**src/rtl/ffn_mm_pkg.sv**
```systemverilog
`default_nettype none
// ============================================================================
// Module   : ffn_mm_pkg
// Purpose  : Shared types and defaults for the FFN layer sequencer.
// Revision : 1.0 - initial release
// ============================================================================
package ffn_mm_pkg;

    typedef enum logic [1:0] {
        IDLE = 2'd0,
        WAIT = 2'd1,
        RUN  = 2'd2,
        NEXT = 2'd3
    } state_t;

    localparam int c_NUM_IN_DEF  = 64;
    localparam int c_NUM_OUT_DEF = 10;
    localparam int c_NUM_BUF_DEF = 2;

    // Counter width that still works when the count is 1.
    function automatic int width_of(input int n);
        return (n > 1) ? $clog2(n) : 1;
    endfunction

    localparam int c_FA_W_DEF = width_of(c_NUM_IN_DEF);
    localparam int c_WA_W_DEF = width_of(c_NUM_IN_DEF * c_NUM_OUT_DEF);
    localparam int c_NO_W_DEF = width_of(c_NUM_OUT_DEF);

endpackage
`default_nettype wire

```
**src/rtl/ffn_mm_sequencer_if.sv**
```systemverilog
`default_nettype none
// ============================================================================
// Module   : ffn_mm_sequencer_if
// Purpose  : Control/address bundle between the sequencer, buffers and MAC.
// Revision : 1.0 - initial release
// ============================================================================
interface ffn_mm_sequencer_if #(
    parameter int NUM_BUF = 2,
    parameter int FA_W    = 6,
    parameter int WA_W    = 10,
    parameter int NO_W    = 4
);
    logic               start;
    logic [NUM_BUF-1:0] frame_rdy;
    logic [NUM_BUF-1:0] reading_frame;
    logic [NUM_BUF-1:0] frame_release;
    logic [FA_W-1:0]    buf_addr;
    logic [WA_W-1:0]    weight_addr;
    logic               mac_en;
    logic               mac_first;
    logic               sum_valid;
    logic [NO_W-1:0]    neuron_idx;
    logic               busy;

    modport master (
        output start, frame_rdy,
        input  reading_frame, frame_release, buf_addr, weight_addr,
               mac_en, mac_first, sum_valid, neuron_idx, busy
    );

    modport slave (
        input  start, frame_rdy,
        output reading_frame, frame_release, buf_addr, weight_addr,
               mac_en, mac_first, sum_valid, neuron_idx, busy
    );
endinterface
`default_nettype wire

```
**src/rtl/ffn_mm_addr_gen.sv**
```systemverilog
`default_nettype none
// ============================================================================
// Module   : ffn_mm_addr_gen
// Purpose  : Product/neuron counters and running weight ROM address.
// Revision : 1.0 - initial release
// ============================================================================
module ffn_mm_addr_gen
    import ffn_mm_pkg::*;
#(
    parameter int NUM_IN  = c_NUM_IN_DEF,
    parameter int NUM_OUT = c_NUM_OUT_DEF,
    parameter int FA_W    = c_FA_W_DEF,
    parameter int WA_W    = c_WA_W_DEF,
    parameter int NO_W    = c_NO_W_DEF
) (
    input  wire logic            clock,
    input  wire logic            reset,
    input  wire logic            i_clear,
    input  wire logic            i_inc_k,
    input  wire logic            i_next_neuron,
    output logic [FA_W-1:0]      o_k,
    output logic [NO_W-1:0]      o_neuron,
    output logic [WA_W-1:0]      o_waddr,
    output logic                 o_last_k,
    output logic                 o_last_neuron
);

    localparam logic [FA_W-1:0] c_K_LAST      = FA_W'(NUM_IN - 1);
    localparam logic [NO_W-1:0] c_NEURON_LAST = NO_W'(NUM_OUT - 1);

    logic [FA_W-1:0] r_k;
    logic [NO_W-1:0] r_neuron;
    logic [WA_W-1:0] r_waddr;

    // weight address runs contiguously across neurons, so it is a plain
    // increment rather than neuron*NUM_IN+k
    always_ff @(posedge clock) begin
        if (reset || i_clear) begin
            r_k      <= '0;
            r_neuron <= '0;
            r_waddr  <= '0;
        end else if (i_next_neuron) begin
            r_k      <= '0;
            r_neuron <= r_neuron + 1'b1;
            r_waddr  <= r_waddr + 1'b1;
        end else if (i_inc_k) begin
            r_k      <= r_k + 1'b1;
            r_waddr  <= r_waddr + 1'b1;
        end
    end

    assign o_k           = r_k;
    assign o_neuron      = r_neuron;
    assign o_waddr       = r_waddr;
    assign o_last_k      = (r_k == c_K_LAST);
    assign o_last_neuron = (r_neuron == c_NEURON_LAST);

endmodule
`default_nettype wire

```
**src/rtl/ffn_mm_sequencer.sv**
```systemverilog
`default_nettype none
// ============================================================================
// Module   : ffn_mm_sequencer
// Purpose  : Walks the MAC lane through a fully-connected layer per frame.
// Revision : 1.0 - initial release
// ============================================================================
module ffn_mm_sequencer
    import ffn_mm_pkg::*;
#(
    parameter int NUM_IN  = c_NUM_IN_DEF,
    parameter int NUM_OUT = c_NUM_OUT_DEF,
    parameter int NUM_BUF = c_NUM_BUF_DEF,
    parameter int FA_W    = width_of(NUM_IN),
    parameter int WA_W    = width_of(NUM_IN * NUM_OUT),
    parameter int NO_W    = width_of(NUM_OUT)
) (
    input  wire logic         clock,
    input  wire logic         reset,
    ffn_mm_sequencer_if.slave bus
);

    localparam logic [NUM_BUF-1:0] c_BUF0 = NUM_BUF'(1);

    state_t             r_state;
    state_t             w_state_nxt;
    logic [NUM_BUF-1:0] r_reading;
    logic               w_clear;
    logic               w_inc_k;
    logic               w_next_neuron;
    logic               w_release;
    logic               w_issue;
    logic [FA_W-1:0]    w_k;
    logic [NO_W-1:0]    w_neuron;
    logic [WA_W-1:0]    w_waddr;
    logic               w_last_k;
    logic               w_last_neuron;
    logic               r_d1_en;
    logic               r_d1_first;
    logic               r_d1_last;
    logic [NO_W-1:0]    r_d1_neuron;
    logic               r_sum_valid;
    logic [NO_W-1:0]    r_neuron_idx;

    ffn_mm_addr_gen #(
        .NUM_IN  (NUM_IN),
        .NUM_OUT (NUM_OUT),
        .FA_W    (FA_W),
        .WA_W    (WA_W),
        .NO_W    (NO_W)
    ) u_addr_gen (
        .clock         (clock),
        .reset         (reset),
        .i_clear       (w_clear),
        .i_inc_k       (w_inc_k),
        .i_next_neuron (w_next_neuron),
        .o_k           (w_k),
        .o_neuron      (w_neuron),
        .o_waddr       (w_waddr),
        .o_last_k      (w_last_k),
        .o_last_neuron (w_last_neuron)
    );

    always_ff @(posedge clock) begin
        if (reset) r_state <= IDLE;
        else       r_state <= w_state_nxt;
    end

    // counters are cleared on leaving WAIT so addresses hold while waiting
    always_comb begin
        w_state_nxt   = r_state;
        w_clear       = 1'b0;
        w_inc_k       = 1'b0;
        w_next_neuron = 1'b0;
        w_release     = 1'b0;
        case (r_state)
            IDLE: if (bus.start) w_state_nxt = WAIT;
            WAIT: if ((bus.frame_rdy & r_reading) != '0) begin
                w_clear     = 1'b1;
                w_state_nxt = RUN;
            end
            RUN: begin
                if (w_last_k) w_state_nxt = NEXT;
                else          w_inc_k     = 1'b1;
            end
            NEXT: begin
                if (w_last_neuron) begin
                    w_release   = 1'b1;
                    w_state_nxt = WAIT;
                end else begin
                    w_next_neuron = 1'b1;
                    w_state_nxt   = RUN;
                end
            end
            default: w_state_nxt = IDLE;
        endcase
    end

    always_ff @(posedge clock) begin
        if (reset)          r_reading <= c_BUF0;
        else if (w_release) r_reading <= {r_reading[NUM_BUF-2:0], r_reading[NUM_BUF-1]};
    end

    assign w_issue = (r_state == RUN);

    // stage 1 lines up with returned read data, stage 2 with the registered sum
    always_ff @(posedge clock) begin
        if (reset) begin
            r_d1_en      <= 1'b0;
            r_d1_first   <= 1'b0;
            r_d1_last    <= 1'b0;
            r_d1_neuron  <= '0;
            r_sum_valid  <= 1'b0;
            r_neuron_idx <= '0;
        end else begin
            r_d1_en     <= w_issue;
            r_d1_first  <= w_issue && (w_k == '0);
            r_d1_last   <= w_issue && w_last_k;
            r_d1_neuron <= w_neuron;
            r_sum_valid <= r_d1_last;
            if (r_d1_last) r_neuron_idx <= r_d1_neuron;
        end
    end

    assign bus.reading_frame = r_reading;
    assign bus.frame_release = w_release ? r_reading : '0;
    assign bus.buf_addr      = w_k;
    assign bus.weight_addr   = w_waddr;
    assign bus.mac_en        = r_d1_en;
    assign bus.mac_first     = r_d1_first;
    assign bus.sum_valid     = r_sum_valid;
    assign bus.neuron_idx    = r_neuron_idx;
    assign bus.busy          = (r_state != IDLE);

endmodule
`default_nettype wire
```
**src/flat_wrapper.sv**
```systemverilog
// flat-port wrapper written by rule: the top's interface ports become plain ports
module ffn_mm_sequencer_flat import ffn_mm_pkg::*;
#(
    parameter int NUM_IN  = c_NUM_IN_DEF,
    parameter int NUM_OUT = c_NUM_OUT_DEF,
    parameter int NUM_BUF = c_NUM_BUF_DEF,
    parameter int FA_W    = width_of(NUM_IN),
    parameter int WA_W    = width_of(NUM_IN * NUM_OUT),
    parameter int NO_W    = width_of(NUM_OUT)
)
  (clock, reset, bus_start, bus_frame_rdy, bus_reading_frame, bus_frame_release, bus_buf_addr, bus_weight_addr, bus_mac_en, bus_mac_first, bus_sum_valid, bus_neuron_idx, bus_busy);
  ffn_mm_sequencer_if #(.NUM_BUF(NUM_BUF), .FA_W(FA_W), .WA_W(WA_W), .NO_W(NO_W)) bus_i ();
  input  wire logic clock;
  input  wire logic reset;
  input wire logic [$bits(bus_i.start)-1:0] bus_start;
  input wire logic [$bits(bus_i.frame_rdy)-1:0] bus_frame_rdy;
  output wire logic [$bits(bus_i.reading_frame)-1:0] bus_reading_frame;
  output wire logic [$bits(bus_i.frame_release)-1:0] bus_frame_release;
  output wire logic [$bits(bus_i.buf_addr)-1:0] bus_buf_addr;
  output wire logic [$bits(bus_i.weight_addr)-1:0] bus_weight_addr;
  output wire logic [$bits(bus_i.mac_en)-1:0] bus_mac_en;
  output wire logic [$bits(bus_i.mac_first)-1:0] bus_mac_first;
  output wire logic [$bits(bus_i.sum_valid)-1:0] bus_sum_valid;
  output wire logic [$bits(bus_i.neuron_idx)-1:0] bus_neuron_idx;
  output wire logic [$bits(bus_i.busy)-1:0] bus_busy;
  assign bus_i.start = bus_start;
  assign bus_i.frame_rdy = bus_frame_rdy;
  assign bus_reading_frame = bus_i.reading_frame;
  assign bus_frame_release = bus_i.frame_release;
  assign bus_buf_addr = bus_i.buf_addr;
  assign bus_weight_addr = bus_i.weight_addr;
  assign bus_mac_en = bus_i.mac_en;
  assign bus_mac_first = bus_i.mac_first;
  assign bus_sum_valid = bus_i.sum_valid;
  assign bus_neuron_idx = bus_i.neuron_idx;
  assign bus_busy = bus_i.busy;
  ffn_mm_sequencer #(.NUM_IN(NUM_IN), .NUM_OUT(NUM_OUT), .NUM_BUF(NUM_BUF), .FA_W(FA_W), .WA_W(WA_W), .NO_W(NO_W)) u_core (.clock(clock), .reset(reset), .bus(bus_i));
endmodule
```
**config.mk**
```make
export PLATFORM = asap7
export DESIGN_NAME = ffn_mm_sequencer_flat
export DESIGN_NICKNAME = d
export VERILOG_FILES = /design/src/rtl/ffn_mm_pkg.sv /design/src/rtl/ffn_mm_sequencer_if.sv /design/src/rtl/ffn_mm_addr_gen.sv /design/src/rtl/ffn_mm_sequencer.sv /design/src/flat_wrapper.sv
export SDC_FILE = /design/constraint.sdc
export NUM_CORES = 1
export LEC_CHECK = 0
export ABC_CLOCK_PERIOD_IN_PS = 720
export BUFFER_PORTS_ARGS = -buffer_cell BUFx2_ASAP7_75t_R
export CAP_MARGIN = 5
export CORE_ASPECT_RATIO = 1.1
export CORE_MARGIN = 0.75
export CORE_UTILIZATION = 55
export CORNER = TC
export DETAILED_ROUTE_END_ITERATION = 6
export PLACE_DENSITY = 0.8
export SYNTH_ARGS = -nofsm -noshare
export SYNTH_HDL_FRONTEND = slang
export SYNTH_SLANG_ARGS = --single-unit
export TNS_END_PERCENT = 30
```
**constraint.sdc**
```tcl
# times in ps, capacitances in fF
create_clock -name clock -period 720 [get_ports clock]
set_clock_uncertainty 20 [all_clocks]
set_input_delay 180 -clock clock [delete_from_list [all_inputs] [get_ports clock]]
set_output_delay 180 -clock clock [all_outputs]
set_load 10 [all_outputs]
```
==> summary.txt, run 1 <==
Synthesis
  – Synth top area share: between 40 and 50%
  – Compound-Gate Fraction of Synth Area: 19.8%
  – #FFs+latches synth: 36
  – Most area-hungry cell type in the Yosys netlist: DFFHQNx1_ASAP7_75t_R
  – Warning count from the yosys run: 1
  – Synthesized instance count: 182
  – Post-Synthesis Mean Instance Area: between 0.1 and 0.15 um2
  – Post-synth net total: between 150 and 200
  – Cell area after synthesis: 23.4 um2
  – Dominant cells by area after synthesis: DFFHQNx1_ASAP7_75t_R 45%, OA211x2_ASAP7_75t_R 7.0%, INVx1_ASAP7_75t_R 6.2%
  – Simple-gate share of the synthesized area: 22.0%
  – Main combinational cell family by area after synthesis: simple AND/OR/NAND/NOR gates
  – Distinct cells, synth: 27
  – Fraction of synthesized cell area in xor and xnor cells: 3.48%
  – Post-synthesis adder-cell area fraction: 0%
  – Register area share after synthesis: 44.8%

Clock network
  – Clock tree from TritonCTS: built
  – Worst-path clk slew: around 35 ps
  – Total CTS buffers: 5
  – CTS hold repair buffers: 0
  – Max Root-Sink Buffers: 2
  – Skew-Pair Late Insertion Delay: approximately 53 ps
  – Buffer count from post-CTS setup fixing: 0
  – Total clock sinks: 36
  – Clock Tree Root: BUFx2_ASAP7_75t_R
  – CTS H-tree lvls: 2
  – Post_cts resized: 0

STA
  – Final number of hold-violating endpoints: 0
  – Max-slew violation count: 0
  – Tightest hold margin: ~40 ps
  – Worst slew margin: about 67%
  – Highest clock rate: ~2000 MHz
  – RSZ-0062 raised after global routing: false
  – Slew at the pin closest to its max-slew limit: around 110 ps
  – Sum of negative setup slack: 0 ps
  – Final cycle utilization of the critical path: around two thirds
  – Final critical path time including I/O delays and setup: ~490 ps
  – Count of endpoints failing setup in the final report: 0

Worst setup path
  – Depth of the worst register-to-register path: 4
  – Kind of cell adding the most delay to the critical path: simple AND/OR/NAND/NOR gates
  – Worst Setup End Kind: primary output
  – CP max stage cell: DFFHQNx1_ASAP7_75t_R
  – Worst path cell trace: OR2x2 > OR4x1 > NOR2x1 > BUFx2
  – Critical setup path kind: reg -> out
  – CP Data Required Time: approximately 520 ps
  – Buffer and inverter count on the worst path: 1
  – Startpoint types: flip-flop
  – Critical path fanouts, max: 7
  – CP max stage delay: slightly below 80 ps
  – Cell count along the critical path: 4
  – Arrival time of data at the critical path endpoint: around 300 ps

Routing
  – DR vias: 1,528
  – Wire length after detailed routing: between 300 and 400 um
  – Number of nets with antenna violations after detailed routing: 0
  – Routed wire per std cell: 1.35 um
  – Initial drt markers: 41
  – Drt pass-1 iters: 4
  – Via density per instance: between 5 and 6
  – DR DRC count: 0

Floorplan
  – Core footprint: approximately 42 um2
  – Io pins: 33
  – Die height: around 8.3 um
  – Chip width: 7.73 um
  – Std-Cell Rows: 25
  – Area enclosed by the die boundary: 64.5 um2
  – Starting density of the core: between 50% and 60%

Power
  – IR Drop Worst-Case VDD: 0.00102 V
  – Cell area power density: roughly 4200 nW/um2
  – Leakage power: between 20 and 30 nW

Place
  – Detailed-placement wirelength estimate: between 200 and 300 um
  – Area after DPL: roughly 26 um2
  – Number of buffers added on ports: 32
  – Final weighted congestion in routability-driven placement: slightly above 0.5

Global routing
  – Global-route wire length before repair: just over 600 um
  – GR Overflow Total: 0
  – Pin count of the biggest net entering global routing: 16
  – Total Routing Usage GR: between 7 and 8%
  – Number of global-route vias before repair: 1,499

Layout
  – Final core utilization: 65.6%
  – Diodes inserted: 0
  – Filler instances: around 200
  – Number of nets at the end of the flow: about 220
  – Share of final-layout standard cells stronger than drive strength 1: 37.6%
  – Seq. cell area: between 10 and 15 um2
  – Combined area of the multi-input logic cells: about 11 um2
  – Area growth from synthesis to final layout: 17.3%
  – Cell area after layout: around 27 um2

Min path
  – Hold path cells: 1
  – Min-Delay Path Class: reg -> reg

Status
  – Outcome: finished clean

Job
  – Max-cap check violation count: 0
## path summary, 6_finish.rpt
path | to | slack [ps] | from
setup / recovery | bus_frame_release[0] | 226 | u_core.u_addr_gen.o_neuron[0]
hold / removal | u_core.r_d1_neuron[3] | 40 | u_core.u_addr_gen.o_neuron[3]
setup reg to reg | u_core.u_addr_gen.o_waddr[9] | 404 | u_core.r_state[0]
hold reg to reg | u_core.r_d1_neuron[3] | 40 | u_core.u_addr_gen.o_neuron[3]
## routing by layer
layer  global-route usage (%)  vias up  wire length, um
M7                          0        -                0
M6                          0        0                0
M5                       3.68        0               12
M4                       3.36       16               32
M3                       15.5       66              175
M2                       14.6      800              134
M1                          -      646                -
## kinds of logic after synthesis
family | Yosys count
xor gates and xnor gates | 5
and+or+nand+nor | 57
DFF | 36
AOI/OAI and AO/OA | 41
buffers and inverters | 43
## state kept, by name, summed over array words and instances (netlist names)
| signal | cells |
|---|---|
| u_core.r_d1_neuron | 4 |
| u_core.u_addr_gen.o_waddr | 10 |
| u_core.r_d1_last | 1 |
| u_core.bus.mac_en | 1 |
| u_core.u_addr_gen.o_k | 6 |
| u_core.bus.reading_frame | 2 |
| u_core.bus.neuron_idx | 4 |
| u_core.u_addr_gen.o_neuron | 4 |
| u_core.bus.mac_first | 1 |
| u_core.r_state | 2 |
| u_core.bus.sum_valid | 1 |
## cells in the final DEF, fill, tap and decap left out, drive strengths merged
master,n
AOI22,1
OA21,7
AO21,6
BUF,39
OR2,4
XNOR2,4
AND2,7
OR3,9
OA31,1
DFFHQN,36
OAI21,11
NAND3,1
INV,35
AND4,2
AO22,1
NOR2,13
OR4,3
NAND2,10
AND3,8
XOR2,1
OA211,14
## synthesized netlist by cell type, drive strengths merged
master   n
XNOR2    4
AND3     8
OA21     7
AND2     7
BUF      9
AOI22    1
OR4      3
NOR2    13
AO22     1
INV     34
OA31     1
OA211   14
DFFHQN  36
AND4     2
OAI21   11
AO21     6
OR2      4
OR3      9
XOR2     1
NAND2   10
NAND3    1
## layout make-up
cell class / instances / share of cell area, %
clock buffer: 7 / 3.66
sequential: 36 / 38.2
clock inverter: 1 / 0.265
timing repair buffer: 32 / 8.48
inverter: 34 / 5.46
tap: 50 / 5.30
multi-input combinational: 103 / 38.7
## stage by stage
step / worst slack [ps] / total power (W) / instances
2_1_floorplan: 301 / 0.0000709 / 182
3_3_place_gp: 294 / 0.0000718 / 255
3_5_place_dp: 289 / 0.0000719 / 255
4_1_cts: 224 / 0.000117 / 263
5_1_grt: 213 / 0.000119 / 263
6_report: 226 / 0.000117 / 263
## worst register-to-register path, stage by stage (launching register included)
cell	delay (ps)
DFFHQNx1_ASAP7_75t_R	97
OA211x2_ASAP7_75t_R	78
OAI21x1_ASAP7_75t_R	52
OR3x1_ASAP7_75t_R	30
AND3x2_ASAP7_75t_R	27
## where the power goes
part	internal (W)	switching (W)
Combinational	0.00000293	0.00000553
Clock	0.0000272	0.0000204
Sequential	0.0000597	0.00000114
Total	0.0000897	0.0000271
Power figures use the tool's default switching activity.
==> inputs of run 2 (changes only) <==
--- a/config.mk
+++ b/config.mk
@@ -5,15 +5,15 @@
 export SDC_FILE = /design/constraint.sdc
 export NUM_CORES = 1
 export LEC_CHECK = 0
-export ABC_CLOCK_PERIOD_IN_PS = 720
+export ABC_CLOCK_PERIOD_IN_PS = 400
 export BUFFER_PORTS_ARGS = -buffer_cell BUFx2_ASAP7_75t_R
 export CAP_MARGIN = 5
 export CORE_ASPECT_RATIO = 1.1
 export CORE_MARGIN = 0.75
-export CORE_UTILIZATION = 55
+export CORE_UTILIZATION = 50
 export CORNER = TC
 export DETAILED_ROUTE_END_ITERATION = 6
-export PLACE_DENSITY = 0.8
+export PLACE_DENSITY = 0.77
 export SYNTH_ARGS = -nofsm -noshare
 export SYNTH_HDL_FRONTEND = slang
 export SYNTH_SLANG_ARGS = --single-unit
==> constraint.sdc (replaced) <==
# times in ps, capacitances in fF
create_clock -name clock -period 400 [get_ports clock]
set_clock_uncertainty 20 [all_clocks]
set_input_delay 100 -clock clock [delete_from_list [all_inputs] [get_ports clock]]
set_output_delay 100 -clock clock [all_outputs]
set_load 10 [all_outputs]
==> run 2 against run 1 <==
Against the previous run: cell area increased by 1.0%; via count increased by 0.85%; worst hold slack improved by 4.9 ps; combinational power increased by 96%; die area increased by 8.1%; largest power group unchanged; highest routed layer unchanged.
==> summary.txt, run 2 (synthesized netlist as in run 1, its figures left out) <==
Floorplan
  – Chip width: between 8 and 9 um
  – Io pins: 33
  – Starting density of the core: roughly half
  – Area enclosed by the die boundary: about 70 um2
  – Core footprint: 45.5 um2
  – Die height: 8.68 um
  – Std-Cell Rows: 26

Layout
  – Combined area of the multi-input logic cells: roughly 11 um2
  – Area growth from synthesis to final layout: 18.5%
  – Diodes inserted: 0
  – Most used cells in the layout excluding fill and tap cells: 37 x BUFx2_ASAP7_75t_R, 36 x DFFHQNx1_ASAP7_75t_R, 33 x INVx1_ASAP7_75t_R, 14 x OA211x2_ASAP7_75t_R, 13 x NOR2x1_ASAP7_75t_R
  – Seq. cell area: about 10 um2
  – Filler instances: around 240
  – Number of nets at the end of the flow: 225
  – Most common library cell in the layout ignoring fill and taps: BUFx2_ASAP7_75t_R
  – Final core utilization: 61.1%
  – Number of flip-flops in the largest register: 10
  – Share of final-layout standard cells stronger than drive strength 1: between 30% and 40%

Worst setup path
  – Startpoint of the lowest-slack register-to-register path: u_core.u_addr_gen.o_k[4]
  – Arrival time of data at the critical path endpoint: about 270 ps
  – CP Data Required Time: between 200 and 300 ps
  – Start point of the critical path: u_core.u_addr_gen.o_neuron[1]
  – Startpoint types: flip-flop
  – Reg2Reg Capture Point: u_core.u_addr_gen.o_waddr[9]
  – Worst Setup End Kind: primary output
  – Critical setup path kind: reg -> out
  – Critical path fanouts, max: 7
  – Depth of the worst register-to-register path: 5
  – Internal reg-to-reg setup slack: approximately 91 ps

Routing
  – Number of nets with antenna violations after detailed routing: 0
  – Routed wire per std cell: 1.24 um
  – Initial drt markers: 17
  – Via density per instance: around 5.7
  – Drt pass-1 iters: 2
  – Wire length after detailed routing: between 300 and 400 um
  – DR vias: between 1,500 and 2,000
  – DR DRC count: 0

Global routing
  – Total Routing Usage GR: 6.30%
  – Pin count of the biggest net entering global routing: 16
  – Global-route wire length before repair: 573 um
  – GR Overflow Total: 0
  – Number of global-route vias before repair: 1,394

Power
  – Cell area power density: roughly 6500 nW/um2
  – IR Drop Worst-Case VDD: approximately 0.0012 V
  – Net switching power of the design: 0.0000449 W
  – Portion of total power attributed to the clock network: 30.4%
  – Leakage power: approximately 27 nW
  – Combinational power share: a little under a tenth
  – Cell Int Power: 0.000135 W
  – Proportion of total power due to net switching: between 20% and 30%
  – Sequential Power Share: between 60% and 70%

Clock network
  – CTS H-tree lvls: 2
  – Post_cts resized: 0
  – Clock tree from TritonCTS: built
  – Total clock sinks: 36
  – Clock Tree Root: BUFx2_ASAP7_75t_R
  – Max Root-Sink Buffers: 2
  – Worst-path clk slew: roughly 33 ps
  – Skew-Pair Late Insertion Delay: approximately 50 ps
  – Total CTS buffers: 5
  – CTS hold repair buffers: 0

Place
  – Minimum setup slack after placement: roughly 62 ps
  – Number of buffers added on ports: 32
  – Detailed-placement wirelength estimate: between 200 and 250 um
  – Final weighted congestion in routability-driven placement: 0.542

Min path
  – End of the worst hold path: u_core.bus.mac_first
  – Min-Delay Path Class: reg -> reg
  – Start point of the worst hold path: u_core.u_addr_gen.o_k[5]
  – Hold path cells: 1

STA
  – Setup WS post-layout: about 14 ps
  – Final cycle utilization of the critical path: approximately 97%
  – Final critical path time including I/O delays and setup: around 390 ps
  – RSZ-0062 raised after global routing: false
  – Sum of negative setup slack: 0 ps
  – Highest clock rate: approximately 2600 MHz
  – Worst slew margin: a little under three quarters
  – Count of endpoints failing setup in the final report: 0
  – Final number of hold-violating endpoints: 0
  – Max-slew violation count: 0
  – Slew at the pin closest to its max-slew limit: approximately 90 ps

Status
  – Outcome: finished clean

Job
  – Max-cap check violation count: 0
[run 2: critical path, stage by stage (launching register included)]
cell and delay (ps):
DFFHQNx1_ASAP7_75t_R 69, NAND2x1_ASAP7_75t_R 20, OR4x1_ASAP7_75t_R 62, NOR2x1_ASAP7_75t_R 20
BUFx2_ASAP7_75t_R 41
[run 2: per-stage QoR]
stage               std cells  cell area, um2  total power [W]  hold WS, ps
floorplan                 182            23.4         0.000128         41.0
global placement          259            26.7         0.000130         44.0
detailed placement        259            26.7         0.000130         44.2
CTS                       266            27.3         0.000180         43.8
global route              272            27.8         0.000185         45.8
finish                    272            27.8         0.000180         44.5
[run 2: how the worst max path moves through the flow]
stage                                 endpoint  slack, ps  cells after the start
final                     bus_frame_release[0]         14                      4
after global placement    bus_frame_release[0]         64                      4
after global routing      bus_frame_release[0]       0.01                      4
after CTS                 bus_frame_release[0]          1                      4
after detailed placement  bus_frame_release[0]         62                      4
after floorplan           bus_frame_release[0]         61                      5
[run 2: layout make-up]
cell class	instances	share of cell area (%)
clock buffers	7	2.15
flip-flops and latches	36	37.8
well taps	52	5.46
multi-input cells	103	38.3
inverters	34	5.41
repair buffers	40	10.9
[run 2: per-layer routing]
metal  track usage (%)  vias to the layer above  wire [um]
M1                   -                      661          -
M2                14.0                      810        140
M3                11.6                       57        160
M4                3.33                       13         29
M5                1.91                        0          7
M6                   0                        0          0
M7                   0                        -          0
[run 2: what timing repair did]
item,in CTS,in global routing
setup buffers,0,6
setup endpoints to repair,0,2
hold endpoints to repair,0,0
[run 2: power by group through the flow]
stage / sequential (W) / clock [W] / combinational (W)
after detailed placement: 0.000113 / 0 / 0.0000166
after CTS: 0.000109 / 0.0000552 / 0.0000166
after global placement: 0.000113 / 0 / 0.0000165
after global routing: 0.000109 / 0.0000592 / 0.0000174
final: 0.000109 / 0.0000547 / 0.0000166
after floorplan: 0.000113 / 0 / 0.0000147
==> inputs of run 3 (changes only) <==
--- a/config.mk
+++ b/config.mk
@@ -12,6 +12,7 @@
 export CORE_MARGIN = 0.75
 export CORE_UTILIZATION = 50
 export CORNER = TC
+export CTS_BUF_LIST = BUFx4_ASAP7_75t_R BUFx8_ASAP7_75t_R BUFx16f_ASAP7_75t_R
 export DETAILED_ROUTE_END_ITERATION = 6
 export PLACE_DENSITY = 0.77
 export SYNTH_ARGS = -nofsm -noshare
==> run 3 against run 2 <==
Against the previous run: worst hold slack better by 1.8 ps; non-clock buffer count is 2 lower; total power is 9.6% higher; critical path depth stayed put; global-route usage hardly changed; first-iteration DRC count is 18% higher; clock power is 31% higher; register-to-register slack better by 4 ps; cell area is 0.37% higher; utilization is 0.22 points higher; maximum frequency is 0.31% lower; flip-flop and latch count stayed put.
==> summary.txt, run 3 (synthesized netlist as in run 1, its figures left out) <==
Status
  – Outcome: finished clean

Routing
  – DR DRC count: 0
  – Wire length after detailed routing: 335 um
  – DR vias: about 1,500
  – Initial drt markers: 20
  – Routed wl M4: roughly 28 um
  – Routed wire per std cell: roughly 1.2 um
  – M2 routed wirelength after detailed routing: 142 um
  – Routed wl M3: approximately 160 um
  – Top Metal Used: M5
  – Drt pass-1 iters: 2
  – Number of nets with antenna violations after detailed routing: 0
  – Via density per instance: roughly 5.6

Power
  – Cell Int Power: roughly 0.00015 W
  – Cell area power density: approximately 7100 nW/um2
  – Leakage power: ~27 nW
  – Sequential Power Share: between 50 and 60%
  – Portion of total power attributed to the clock network: between 30 and 40%
  – Net switching power of the design: between 0.00004 and 0.00005 W
  – Combinational power share: between 8 and 9%
  – IR Drop Worst-Case VDD: about 0.0015 V
  – Proportion of total power due to net switching: between 20 and 25%

STA
  – RSZ-0062 raised after global routing: false
  – Highest clock rate: approximately 2600 MHz
  – Slew at the pin closest to its max-slew limit: roughly 90 ps
  – Count of endpoints failing setup in the final report: 0
  – Max-slew violation count: 0
  – Tightest hold margin: between 40 and 50 ps
  – Final number of hold-violating endpoints: 0
  – Final critical path time including I/O delays and setup: between 300 and 400 ps
  – Sum of negative setup slack: 0 ps
  – Final cycle utilization of the critical path: between 90% and 100%
  – Worst slew margin: 71.9%

Layout
  – Most used cells in the layout excluding fill and tap cells: 36 x DFFHQNx1_ASAP7_75t_R, 33 x INVx1_ASAP7_75t_R, 32 x BUFx2_ASAP7_75t_R, 14 x OA211x2_ASAP7_75t_R, 13 x NOR2x1_ASAP7_75t_R
  – Filler-free cell count of the finished design: 270
  – Filler instances: 234
  – Most common library cell in the layout ignoring fill and taps: DFFHQNx1_ASAP7_75t_R
  – Share of final-layout standard cells stronger than drive strength 1: 39.4%
  – Number of nets at the end of the flow: between 200 and 250
  – Diodes inserted: 0
  – Area growth from synthesis to final layout: 18.9%
  – Combined area of the multi-input logic cells: 10.6 um2
  – Seq. cell area: between 10 and 15 um2
  – Number of flip-flops in the largest register: 10

Floorplan
  – Area enclosed by the die boundary: 69.7 um2
  – Io pins: 33
  – Core footprint: 45.5 um2
  – Starting density of the core: about half
  – Die height: between 8 and 9 um
  – Chip width: 8.03 um
  – Std-Cell Rows: 26

Worst setup path
  – Internal reg-to-reg setup slack: about 95 ps
  – Arrival time of data at the critical path endpoint: around 270 ps
  – CP Data Required Time: 280 ps
  – Worst Setup End Kind: primary output
  – Critical path fanouts, max: 7
  – Startpoint types: flip-flop
  – Startpoint of the lowest-slack register-to-register path: u_core.u_addr_gen.o_k[4]
  – Depth of the worst register-to-register path: 5
  – Reg2Reg Capture Point: u_core.u_addr_gen.o_waddr[9]
  – Critical setup path kind: reg -> out

Clock network
  – Total clock sinks: 36
  – CTS hold repair buffers: 0
  – Clock Tree Root: BUFx4_ASAP7_75t_R
  – Worst-path clk slew: approximately 21 ps
  – CTS H-tree lvls: 2
  – Clock tree from TritonCTS: built
  – Total CTS buffers: 5
  – Skew-Pair Late Insertion Delay: 55 ps
  – Max Root-Sink Buffers: 2

Min path
  – Start point of the worst hold path: u_core.u_addr_gen.o_k[5]
  – Min-Delay Path Class: reg -> reg
  – Hold path cells: 1
  – End of the worst hold path: u_core.bus.mac_first

Place
  – Number of buffers added on ports: 32
  – Placed cell count: 259
  – Detailed-placement wirelength estimate: ~240 um
  – Final weighted congestion in routability-driven placement: 0.542

Global routing
  – Number of global-route vias before repair: between 1,000 and 1,500
  – Pin count of the biggest net entering global routing: 16
  – Total Routing Usage GR: about 6.3%
  – Global-route wire length before repair: around 580 um
  – GR Overflow Total: 0

Job
  – Max-cap check violation count: 0
==> run 3: changes by cell type in the layout (fill, tap and decap cells not counted) <==
cell,before,now
BUFx4f_ASAP7_75t_R,2,0
BUFx4_ASAP7_75t_R,0,5
OR4x2_ASAP7_75t_R,0,1
BUFx8_ASAP7_75t_R,0,2
BUFx3_ASAP7_75t_R,8,6
BUFx2_ASAP7_75t_R,37,32
OR4x1_ASAP7_75t_R,3,2
==> run 3: stage by stage <==
stage / total power [W] / utilization [%] / instance area (um2) / worst slack (ps)
after global routing: 0.000203 / 61.3 / 27.9 / 1.22
after global placement: 0.000130 / 58.6 / 26.7 / 64.1
final: 0.000197 / 61.3 / 27.9 / 12.5
after detailed placement: 0.000130 / 58.6 / 26.7 / 62.3
after CTS: 0.000198 / 60.5 / 27.5 / 1.18
after floorplan: 0.000128 / - / 23.4 / 61.0
==> run 3: repair_timing <==
item	in CTS	in global routing
setup endpoints to repair	0	2
setup buffers	0	4
gates resized for setup	0	1
==> run 3: final cells by class <==
class / instances / share of cell area, %
clock buffers: 7 / 3.09
multi-input cells: 103 / 38.2
flip-flops and latches: 36 / 37.7
inverters: 34 / 5.39
well taps: 52 / 5.44
repair buffers: 38 / 10.3
==> run 3: worst max path at each step <==
stage,endpoint,cells after the start,start,slack [ps]
5_1_grt,bus_frame_release[0],4,u_core.u_addr_gen.o_neuron[1],1
4_1_cts,bus_frame_release[0],4,u_core.u_addr_gen.o_neuron[3],1
2_1_floorplan,bus_frame_release[0],5,u_core.u_addr_gen.o_neuron[0],61
6_report,bus_frame_release[0],4,u_core.u_addr_gen.o_neuron[1],12
3_3_place_gp,bus_frame_release[0],4,u_core.u_addr_gen.o_neuron[3],64
3_5_place_dp,bus_frame_release[0],4,u_core.u_addr_gen.o_neuron[3],62
==> run 3: critical path, cell delays in order (launching register included) <==
cell and delay, ps:
DFFHQNx1_ASAP7_75t_R 71, NAND2x1_ASAP7_75t_R 22, OR4x2_ASAP7_75t_R 61, NOR2x1_ASAP7_75t_R 18
BUFx2_ASAP7_75t_R 40
==> run 3: layer usage <==
| metal | GRT usage, % | up-vias |
|---|---|---|
| M1 | - | 657 |
| M2 | 14.0 | 794 |
| M3 | 11.6 | 52 |
| M4 | 3.50 | 15 |
| M5 | 1.91 | 0 |
| M6 | 0 | 0 |
| M7 | 0 | - |
==> run 3: power groups by stage <==
| stage | logic (W) | registers [W] | clock network, W |
|---|---|---|---|
| after detailed placement | 0.0000166 | 0.000113 | 0 |
| after global placement | 0.0000165 | 0.000113 | 0 |
| after floorplan | 0.0000147 | 0.000113 | 0 |
| after CTS | 0.0000166 | 0.000109 | 0.0000725 |
| final | 0.0000166 | 0.000109 | 0.0000715 |
| after global routing | 0.0000174 | 0.000109 | 0.0000763 |
